**config.mk**
```make
export PLATFORM = asap7
export DESIGN_NAME = usb_rx_bit_timer
export DESIGN_NICKNAME = d
export VERILOG_FILES = /design/src/rtl/usb_rx_bit_timer.sv
export SDC_FILE = /design/constraint.sdc
export NUM_CORES = 1
export LEC_CHECK = 0
export ABC_AREA = 1
export BUFFER_PORTS_ARGS = -buffer_cell BUFx2_ASAP7_75t_R
export CAP_MARGIN = 25
export CORE_AREA = 1 1 5.1 5.3
export CORNER = TC
export DETAILED_ROUTE_END_ITERATION = 7
export DIE_AREA = 0 0 6.1 6.3
export PLACE_DENSITY = 0.6
export REMOVE_ABC_BUFFERS = 1
export SYNTH_ARGS = -nofsm -noshare
export SYNTH_HDL_FRONTEND = slang
export SYNTH_SLANG_ARGS = --single-unit
```
**constraint.sdc**
```tcl
# times in ps, capacitances in fF
create_clock -name clk -period 500 [get_ports clk]
set_clock_uncertainty 20 [all_clocks]
set_input_delay 75 -clock clk [delete_from_list [all_inputs] [get_ports clk]]
set_output_delay 75 -clock clk [all_outputs]
set_load 2 [all_outputs]
```
**src/rtl/usb_rx_bit_timer.sv**
```systemverilog
// USB RX bit timer: tracks bit phase, resyncs on line edges, samples once per bit and unstuffs.
// Optional macro RX_BIT_UNSTUFF_EN enables stuffed-bit removal and bit-stuff error detection.
module usb_rx_bit_timer #(
  parameter int unsigned CLKS_PER_BIT  = 8,
  parameter int unsigned SAMPLE_PHASE  = 3,
  parameter int unsigned BITS_PER_BYTE = 8,
  parameter int unsigned STUFF_LIMIT   = 6
) (
  input  logic clk,
  input  logic n_rst,
  input  logic enable_timer,
  input  logic d_edge,
  input  logic d_orig,
  output logic shift_enable,
  output logic byte_received,
  output logic stuff_skip,
  output logic bit_stuff_err
);

  localparam int unsigned PhaseW = $clog2(CLKS_PER_BIT);
  localparam int unsigned BitW   = $clog2(BITS_PER_BYTE);

  localparam logic [PhaseW-1:0] PhaseMax = PhaseW'(CLKS_PER_BIT - 1);
  localparam logic [PhaseW-1:0] SampleAt = PhaseW'(SAMPLE_PHASE);
  localparam logic [BitW-1:0]   BitMax   = BitW'(BITS_PER_BYTE - 1);

  logic [PhaseW-1:0] phase_q, phase_d;
  logic [BitW-1:0]   bit_cnt_q, bit_cnt_d;
  logic              shift_q, shift_d;
  logic              byte_q, byte_d;
  logic              skip_q, skip_d;
  logic              err_q, err_d;

`ifdef RX_BIT_UNSTUFF_EN
  localparam int unsigned OnesW = $clog2(STUFF_LIMIT + 1);
  localparam logic [OnesW-1:0] OnesMax = OnesW'(STUFF_LIMIT);

  logic [OnesW-1:0] ones_cnt_q, ones_cnt_d;
`else
  localparam int unsigned unused_stuff_limit = STUFF_LIMIT;
  logic unused_d_orig;
  assign unused_d_orig = d_orig;
`endif

  always_comb begin
    phase_d   = phase_q;
    bit_cnt_d = bit_cnt_q;
    shift_d   = 1'b0;
    byte_d    = 1'b0;
    skip_d    = 1'b0;
    err_d     = 1'b0;
`ifdef RX_BIT_UNSTUFF_EN
    ones_cnt_d = ones_cnt_q;
`endif
    if (!enable_timer) begin
      phase_d   = '0;
      bit_cnt_d = '0;
`ifdef RX_BIT_UNSTUFF_EN
      ones_cnt_d = '0;
`endif
    end else begin
      // An edge cycle counts as phase 0, so the following cycle is phase 1.
      if (d_edge) begin
        phase_d = PhaseW'(1);
      end else if (phase_q == PhaseMax) begin
        phase_d = '0;
      end else begin
        phase_d = phase_q + PhaseW'(1);
      end

      if (phase_q == SampleAt) begin
`ifdef RX_BIT_UNSTUFF_EN
        if (ones_cnt_q == OnesMax) begin
          ones_cnt_d = '0;
          if (d_orig) begin
            err_d = 1'b1;
          end else begin
            skip_d = 1'b1;
          end
        end else begin
          shift_d    = 1'b1;
          ones_cnt_d = d_orig ? ones_cnt_q + OnesW'(1) : '0;
        end
`else
        shift_d = 1'b1;
`endif
        if (shift_d) begin
          byte_d    = (bit_cnt_q == BitMax);
          bit_cnt_d = byte_d ? '0 : bit_cnt_q + BitW'(1);
        end
      end
    end
  end

  always_ff @(posedge clk or negedge n_rst) begin
    if (!n_rst) begin
      phase_q   <= '0;
      bit_cnt_q <= '0;
      shift_q   <= 1'b0;
      byte_q    <= 1'b0;
      skip_q    <= 1'b0;
      err_q     <= 1'b0;
`ifdef RX_BIT_UNSTUFF_EN
      ones_cnt_q <= '0;
`endif
    end else begin
      phase_q   <= phase_d;
      bit_cnt_q <= bit_cnt_d;
      shift_q   <= shift_d;
      byte_q    <= byte_d;
      skip_q    <= skip_d;
      err_q     <= err_d;
`ifdef RX_BIT_UNSTUFF_EN
      ones_cnt_q <= ones_cnt_d;
`endif
    end
  end

  assign shift_enable  = shift_q;
  assign byte_received = byte_q;
  assign stuff_skip    = skip_q;
  assign bit_stuff_err = err_q;

endmodule

```
==> reports/metrics.yaml, run 1 <==
outcome: "completed"
worst_pin_slew_ps: 66.1
timing.fmax_mhz: 4570
nNetsFinal: 63
vias: 366
m4_length_um: 9
min_path_type: "in -> async"
setup_viol_count_final: 0
grt_max_degree: 9
startpoint: "byte_received"
cts_hold_buf: 0
postCtsSetupBuffers: 0
drive_gt1_share_pct: 33.9
avgSynthCellArea_um2: 0.148
maxCapViolCount: 0
syn-instance-count: 42
clkLatencyLatePin_ps: 37
start_util_pct: 38.0
critPathKind: "reg -> out"
reg2reg_depth: 4
fin_ws_ps: 281
n_fill_cell: 96
worstPathMaxFanout: 1
yosys_warnings: 1
clk_pin_slew_ps: 15
firstDrtPassIters: 1
r2r-end: "bit_cnt_q[2]"
final_cell_mix: "DFFASRHQNx1, TIEHIx1, BUFx2, INVx1"
drt-m2-wl_um: 26
post_synth_num_cell_types: 18
gp_congestion: 0.457
cts_root_buf: "BUFx2"
cts_tree: "built"
overflow: 0
dpl_worst_slack_ps: 292
cts_buffers: 3
fin_crit_sh_pct: 43.8
ir_drop_mv: 0.845
io_buffer_count: 5
ant_nets: 0
io_pins: 9
dp_cells: 83
power_density_mw_per_mm2: 3550
routed_wl_um: 72
grt_pass1_wl_um: 142
rsz0062_at_grt: "no"
h-tree-depth: 1
dp_hpwl_um: 59.8
seq_area_frac_synth_pct: 48.7
final_cells: 86
crit_path_end_kind: "output port"
wire_per_inst_um: 0.837
avgViaCountPerCell: 4.26
r2r_start: "phase_q[0]"
num_rows: 15
globalRouteTotalUtil_pct: 3.20
core_area_um2: 16.4
period_needed_ps: 219
drc_errors: 0
synth-seq-cells: 8
power_leakage_nw: 4.69
grt_pass1_vias: 346
die_y_um: 6.30
critical_path_arrival_ps: 124
max_slew_margin_pct: 79.4
regToRegSetupSlack_ps: 298
cts_resized: 0
num_antenna_cells: 0
finalSetupTns_ps: 0
power_uw: 28.0
areaGrowthSynthToFinish_pct: 26.7
wl_m3_um: 28
cp.required_ps: 405
finalHoldViolCount: 0
die_x_um: 6.10
synth_area_um2: 6.23
cts_buffer_depth: 2
worst_setup_path_start_kind: "flop"
drv_slew: 0
drt_iter0_markers: 0
cts.sinks: 8
dieArea_um2: 38.4
[flip-flops by register name, indices dropped and copies added, names as in the netlist]
signal	count
bit_cnt_q	3
byte_received	1
phase_q	3
shift_enable	1
[kinds of logic (layout without fill, tap and decap cells)]
| kind of cell | after synthesis | after routing | synth area share, % |
|---|---|---|---|
| other cells | 2 | 10 | 1.41 |
| buf+inv | 11 | 17 | 9.60 |
| flops | 8 | 8 | 48.7 |
| simple gates | 12 | 12 | 23.0 |
| compound gates | 7 | 7 | 12.2 |
| xor+xnor | 2 | 2 | 5.15 |
[critical path, stage by stage (launching register included)]
cell         delay [ps]
DFFASRHQNx1          55
INVx1                11
BUFx2                21
[worst max path at each step]
stage	cells past startpoint	to	slack, ps
after detailed placement	4	bit_cnt_q[2]	292
final	2	byte_received	281
after CTS	2	byte_received	279
after global placement	4	bit_cnt_q[2]	292
after global routing	2	byte_received	274
after floorplan	4	bit_cnt_q[1]	303
[per-layer routing]
layer | vias up | part of all wire [%] | GRT usage [%]
M7 | - | 0 | 0
M6 | 0 | 0 | 0
M5 | 0 | 9.7 | 3.05
M4 | 7 | 13 | 2.41
M3 | 19 | 39 | 4.56
M2 | 202 | 36 | 6.37
M1 | 138 | - | -
[where the power goes]
group          internal, mW  switching (mW)
Sequential           0.0116        0.000794
Clock               0.00612         0.00597
Combinational       0.00115         0.00234
[cell usage after synthesis (all sizes together)]
cell type  number  share of area [%]
DFFASRHQN       8                 49
OA21            2                3.3
INV             9                7.3
OAI21           3                5.6
TIELO           1               0.70
BUF             2                2.3
AO21            1                1.4
NOR3            1                4.7
NAND2           5                8.0
XOR2            1                2.6
AOI21           1                1.9
XNOR2           1                2.6
TIEHI           1               0.70
NOR2            6                 10
[final cells by class]
type	count	area [um2]	share of cell area, %
flip-flops and latches	8	3.03	38.4
multi-input cells	21	2.51	31.8
well taps	30	0.875	11.1
inverters	9	0.452	5.73
tie cells	10	0.437	5.55
repair buffers	5	0.365	4.62
clock buffers	3	0.219	2.77
[through the flow]
step | instance area, um2 | hold slack, ps | util (%)
2_1_floorplan | 6.43 | 33.8 | -
3_3_place_gp | 7.67 | 55.3 | 46.8
3_5_place_dp | 7.67 | 55.3 | 46.8
4_1_cts | 7.89 | 13.3 | 48.1
5_1_grt | 7.89 | 11.4 | 48.1
6_report | 7.89 | 13.8 | 48.1
(Power assumes the default switching activity.)
==> run 2: changes to the inputs <==
--- a/config.mk
+++ b/config.mk
@@ -12,7 +12,7 @@
 export CORNER = TC
 export DETAILED_ROUTE_END_ITERATION = 7
 export DIE_AREA = 0 0 6.1 6.3
-export PLACE_DENSITY = 0.6
+export PLACE_DENSITY = 0.62
 export REMOVE_ABC_BUFFERS = 1
 export SYNTH_ARGS = -nofsm -noshare
 export SYNTH_HDL_FRONTEND = slang
==> constraint.sdc (replaced) <==
# times in ps, capacitances in fF
create_clock -name clk -period 179 [get_ports clk]
set_clock_uncertainty 20 [all_clocks]
set_input_delay 26.85 -clock clk [delete_from_list [all_inputs] [get_ports clk]]
set_output_delay 26.85 -clock clk [all_outputs]
set_load 2 [all_outputs]
==> run 2 against run 1 <==
The run now ends with negative setup slack unresolved. Wire length rose by 17%. Clock power rose to 2.8 times the previous value. First-iteration DRC count unchanged. Sequential cell count is the same. Non-clock buffer count increased by 9. Utilization rose by 4.4 points. Setup slack got worse by 290 ps. Die area did not move. Via count increased by 4.6%. Sequential share of layout area decreased by 3.2 points. Critical path depth grew 2. Combinational power grew to 3.7 times the previous value. Critical endpoint is now bit_cnt_q[0]. Highest routed layer unchanged.
==> reports/metrics.yaml, run 2 (same netlist as run 1, synthesis figures left out) <==
outcome: "finished, violations left"
violations: "negative setup slack"
min_path_type: "in -> reg"
fin_crit_sh_pct: 108
reg2reg_depth: 4  # unchanged
num_antenna_cells: 0  # unchanged
clk_pin_slew_ps: 15  # about the same
drv_slew: 0  # unchanged
die_x_um: 6.10  # unchanged
worstPathMaxFanout: 3  # +2
vias: 383  # +4.6%
path_depth: 4  # +2
cts_buffers: 3  # unchanged
cpPeakStageDelay_ps: 79  # +24 ps
final_cell_mix: "BUFx2, DFFASRHQNx1, TIEHIx1, INVx1"
path_cells: "NOR2x2 -> AOI21x1 -> NAND2x1 -> OAI21x1"
worst_setup_path_start_kind: "flop"
clkLatencyLatePin_ps: 37  # about the same
ir_drop_mv: 2.05  # +140%
final_common_cell: "BUFx2"
critPathKind: "reg -> reg"
final_cells: 95  # +10%
m4_length_um: 8  # -11%
cts_root_buf: "BUFx2"
firstDrtPassIters: 1  # unchanged
dpl_worst_slack_ps: -16.9  # -309 ps
fin_ws_ps: -14.0  # -295 ps
critPathSlowestCell: "DFFASRHQNx1"
core_area_um2: 16.4  # unchanged
globalRouteTotalUtil_pct: 3.16  # -0.044 points
power_density_mw_per_mm2: 9470  # +170%
nNetsFinal: 72  # +14%
drc_errors: 0  # unchanged
critical_path_arrival_ps: 191  # +67 ps
crit_path_end_kind: "flop"
drive_gt1_share_pct: 43.1  # +9.1 points
die_y_um: 6.30  # unchanged
n_fill_cell: 85  # -11%
drt-m2-wl_um: 31  # +19%
power_uw: 81.5  # +190%
routed_wl_um: 84  # +17%
wire_per_inst_um: 0.884  # +5.6%
overflow: 0  # unchanged
grt_pass1_wl_um: 147  # +3.5%
worst_pin_slew_ps: 61.7  # -4.33 ps
maxCapViolCount: 0  # unchanged
postCtsSetupBuffers: 0  # unchanged
cts_buffer_depth: 2  # unchanged
cts.sinks: 8  # unchanged
start_util_pct: 38.0  # unchanged
dieArea_um2: 38.4  # unchanged
min_path_cells: 3
layout.area.seq_um2: 3.03  # unchanged
setup_viol_count_final: 6  # +6
crit_family: "flip-flops"
grt_max_degree: 9  # unchanged
highest_layer: "M5"
power_leakage_nw: 5.72  # +22%
multi_input_area_um2: 2.51  # unchanged
drt_iter0_markers: 0  # unchanged
io_buffer_count: 5  # unchanged
h-tree-depth: 1  # unchanged
period_needed_ps: 193
max_slew_margin_pct: 80.7  # +1.4 points
wl_m3_um: 40  # +43%
num_rows: 15  # unchanged
finalHoldViolCount: 0  # unchanged
io_pins: 9  # unchanged
areaGrowthSynthToFinish_pct: 38.2
timing.fmax_mhz: 5180
top_regs: "bit_cnt_q x3, phase_q x3"
gp_congestion: 0.473  # +3.5%
cts_tree: "built"
crit_buf_inv: 0  # -2
dp_hpwl_um: 65.9  # +10%
ant_nets: 0  # unchanged
grt_pass1_vias: 379  # +9.5%
dp_cells: 87  # +4.8%
whs_ps: 11.4  # -2.38 ps
cp.required_ps: 177  # -228 ps
avgViaCountPerCell: 4.03  # -5.3%
rsz0062_at_grt: "yes"
## run 2: report_power, final
group	leakage [nW]	internal (mW)	total (mW)	switching, mW
Sequential	1.17	0.0325	0.0346	0.00209
Combinational	4.34	0.00549	0.0129	0.00738
Clock	0.205	0.0171	0.0340	0.0169
## run 2: cell type report
cell class,instances,share of cell area [%]
Sequential cell,8,35.3
Multi-Input combinational cell,21,29.2
Timing Repair Buffer,14,12.5
Tap cell,30,10.2
Inverter,9,5.25
Tie cell,10,5.08
Clock buffer,3,2.54
## run 2: repair_timing
item	in CTS	in global routing
hold endpoints to repair	10	0
hold buffers	5	0
endpoints found under the setup margin	6	7
pin swaps	1	2
resized for setup	0	0
## run 2: worst reg2reg max path, stage by stage, from the launching register on
cell and delay [ps]:
DFFASRHQNx1 79, NOR2x2 23, AOI21x1 25, NAND2x1 17, OAI21x1 10
## run 2: path summary, 6_finish.rpt
path	from	to	slack (ps)
max in group asynchronous	n_rst	phase_q[1]	112
worst min register to register	bit_cnt_q[2]	bit_cnt_q[2]	62
worst max register to register	phase_q[1]	bit_cnt_q[0]	-14
worst max-delay path	phase_q[1]	bit_cnt_q[0]	-14
worst min-delay path	enable_timer	phase_q[0]	11
min in group asynchronous	n_rst	bit_cnt_q[1]	12
## run 2: per-layer routing
layer  track usage [%]  vias up
M2                6.41      208
M1                   -      156
M4                2.29        6
M6                   0        0
M5                1.85        0
M7                   0        -
M3                5.29       13
## run 2: metrics by stage
stage	cell area (um2)	util, %	TNS, ps
after floorplan	6.43	-	-53.3
after global placement	8.02	48.9	-55.0
after detailed placement	8.02	48.9	-63.4
after CTS	8.60	52.4	-55.1
after global routing	8.60	52.4	-85.0
final	8.60	52.4	-59.0
==> run 3: changes to the inputs <==
--- a/config.mk
+++ b/config.mk
@@ -12,6 +12,7 @@
 export CORNER = TC
 export DETAILED_ROUTE_END_ITERATION = 7
 export DIE_AREA = 0 0 6.1 6.3
+export GPL_TIMING_DRIVEN = 0
 export PLACE_DENSITY = 0.62
 export REMOVE_ABC_BUFFERS = 1
 export SYNTH_ARGS = -nofsm -noshare
==> constraint.sdc (replaced) <==
# times in ps, capacitances in fF
create_clock -name clk -period 179 [get_ports clk]
set_clock_uncertainty 20 [all_clocks]
set_input_delay 17.9 -clock clk [delete_from_list [all_inputs] [get_ports clk]]
set_output_delay 17.9 -clock clk [all_outputs]
set_load 2 [all_outputs]
==> run 3 against run 2 <==
Setup slack better by 1.3 ps. Critical endpoint is now bit_cnt_q[2]. First-iteration DRC count is 4 higher. Maximum frequency increased by 0.68%. The run still ends with negative setup slack unresolved. Largest cell class unchanged.
==> reports/metrics.yaml, run 3 (same netlist as run 1, synthesis figures left out) <==
routed_wl_um: 83  # -1.2%
power_uw: 84.5  # +3.7%
cp.required_ps: 179  # about the same
cts_resized: 0  # unchanged
max_slew_margin_pct: 85.0  # +4.3 points
final_cell_mix: "BUFx2, DFFASRHQNx1, TIEHIx1, INVx1"
startpoint: "phase_q[1]"
finalHoldViolCount: 0  # unchanged
drt_iter0_markers: 4  # +4
drive_gt1_share_pct: 43.1  # unchanged
dpl_worst_slack_ps: -26.9  # -10.0 ps
rsz0062_at_grt: "yes"
overflow: 0  # unchanged
maxCapViolCount: 0  # unchanged
dp_hpwl_um: 63.7  # -3.3%
ant_nets: 0  # unchanged
holdCritStartpoint: "enable_timer"
final_common_cell: "BUFx2"
io_buffer_count: 5  # unchanged
ir_drop_mv: 1.88  # -8.7%
clkLatencyLatePin_ps: 37  # about the same
avgViaCountPerCell: 4.04  # +0.26%
outcome: "finished, violations left"
critPathKind: "reg -> reg"
fin_util_pct: 53.0  # +0.53 points
drv_slew: 0  # unchanged
regToRegSetupSlack_ps: -13  # about the same
r2r-end: "bit_cnt_q[2]"
wire_per_inst_um: 0.874  # -1.2%
die_y_um: 6.30  # unchanged
power_density_mw_per_mm2: 9720  # +2.7%
min_path_cells: 5  # +2
num_antenna_cells: 0  # unchanged
gp_congestion: 0.474  # +0.17%
num_rows: 15  # unchanged
dpl_cell_area_um2: 7.67  # -4.4%
layout.area.seq_um2: 3.03  # unchanged
setup_viol_count_final: 6  # unchanged
power_leakage_nw: 5.73  # +0.17%
start_util_pct: 38.0  # unchanged
cts_buffer_depth: 2  # unchanged
die_x_um: 6.10  # unchanged
min_path_type: "in -> reg"
r2r_start: "phase_q[1]"
cts_tree: "built"
h-tree-depth: 1  # unchanged
grt_pass1_wl_um: 147  # unchanged
vias: 384  # +0.26%
nNetsFinal: 72  # unchanged
io_pins: 9  # unchanged
globalRouteTotalUtil_pct: 3.16  # about the same
clk_pin_slew_ps: 17  # +2 ps
core_area_um2: 16.4  # unchanged
worst_setup_path_start_kind: "flop"
worstPathMaxFanout: 5  # +2
worst_pin_slew_ps: 47.9  # -13.9 ps
cts.sinks: 8  # unchanged
n_fill_cell: 90  # +5.9%
grt_max_degree: 9  # unchanged
cts_root_buf: "BUFx2"
drc_errors: 0  # unchanged
critical_path_arrival_ps: 191  # about the same
areaGrowthSynthToFinish_pct: 39.6
crit_path_end_kind: "flop"
grt_pass1_vias: 385  # +1.6%
cts_buffers: 3  # unchanged
violations: "negative setup slack"
firstDrtPassIters: 2  # +1
stdcell_area_um2: 8.69  # +1.0%
fin_crit_sh_pct: 107  # -0.73 points
top_regs: "bit_cnt_q x3, phase_q x3"
multi_input_area_um2: 2.51  # unchanged
fin_ws_ps: -12.7  # +1.31 ps
timing.fmax_mhz: 5220  # +0.68%
dieArea_um2: 38.4  # unchanged
reg2reg_depth: 4  # unchanged
hold_end: "bit_cnt_q[2]"
period_needed_ps: 192  # -1.31 ps
run 3: worst max-delay path by stage:
stage / endpoint / slack (ps) / cells past startpoint
detailed placement: bit_cnt_q[1] / -27 / 4
global placement: bit_cnt_q[1] / -26 / 4
global route: bit_cnt_q[2] / -18 / 4
CTS: bit_cnt_q[1] / -12 / 4
finish: bit_cnt_q[2] / -13 / 4
floorplan: bit_cnt_q[1] / -18 / 4
run 3: cell type report:
class	count	area share (%)
sequential	8	34.9
multi-input combinational	21	28.9
timing repair buffer	14	13.4
tap	30	10.1
inverter	9	5.20
tie	10	5.03
clock buffer	3	2.52
run 3: timing repair:
item                                   CTS  global route
hold buffers                             7             0
setup endpoints to repair                5             6
cloned                                   0             0
setup buffers                            2             0
pin swaps                                4             0
endpoints found under the hold margin   15             0
run 3: power by group:
group | leakage, nW | internal [mW] | switching (mW)
Clock | 0.205 | 0.0172 | 0.0181
Combinational | 4.35 | 0.00691 | 0.00833
Sequential | 1.17 | 0.0325 | 0.00149
run 3: through the flow:
stage / hold slack, ps / TNS, ps / instances
detailed placement: -1.53 / -81.4 / 83
floorplan: -23.3 / -53.3 / 48
global placement: -1.59 / -78.0 / 83
CTS: 1.70 / -47.7 / 95
global route: 3.20 / -79.3 / 95
finish: 1.56 / -51.7 / 95
run 3: per-layer routing:
metal  track usage [%]  wire length [um]
M7                   0                 0
M6                   0                 0
M5                1.52                 2
M4                2.41                 9
M3                6.02                43
M2                5.71                28
run 3: critical path: stages (launching register included):
cell and delay, ps:
DFFASRHQNx1 74, BUFx6f 29, NOR3x2 15, NAND2x2 19
OAI21x1 15
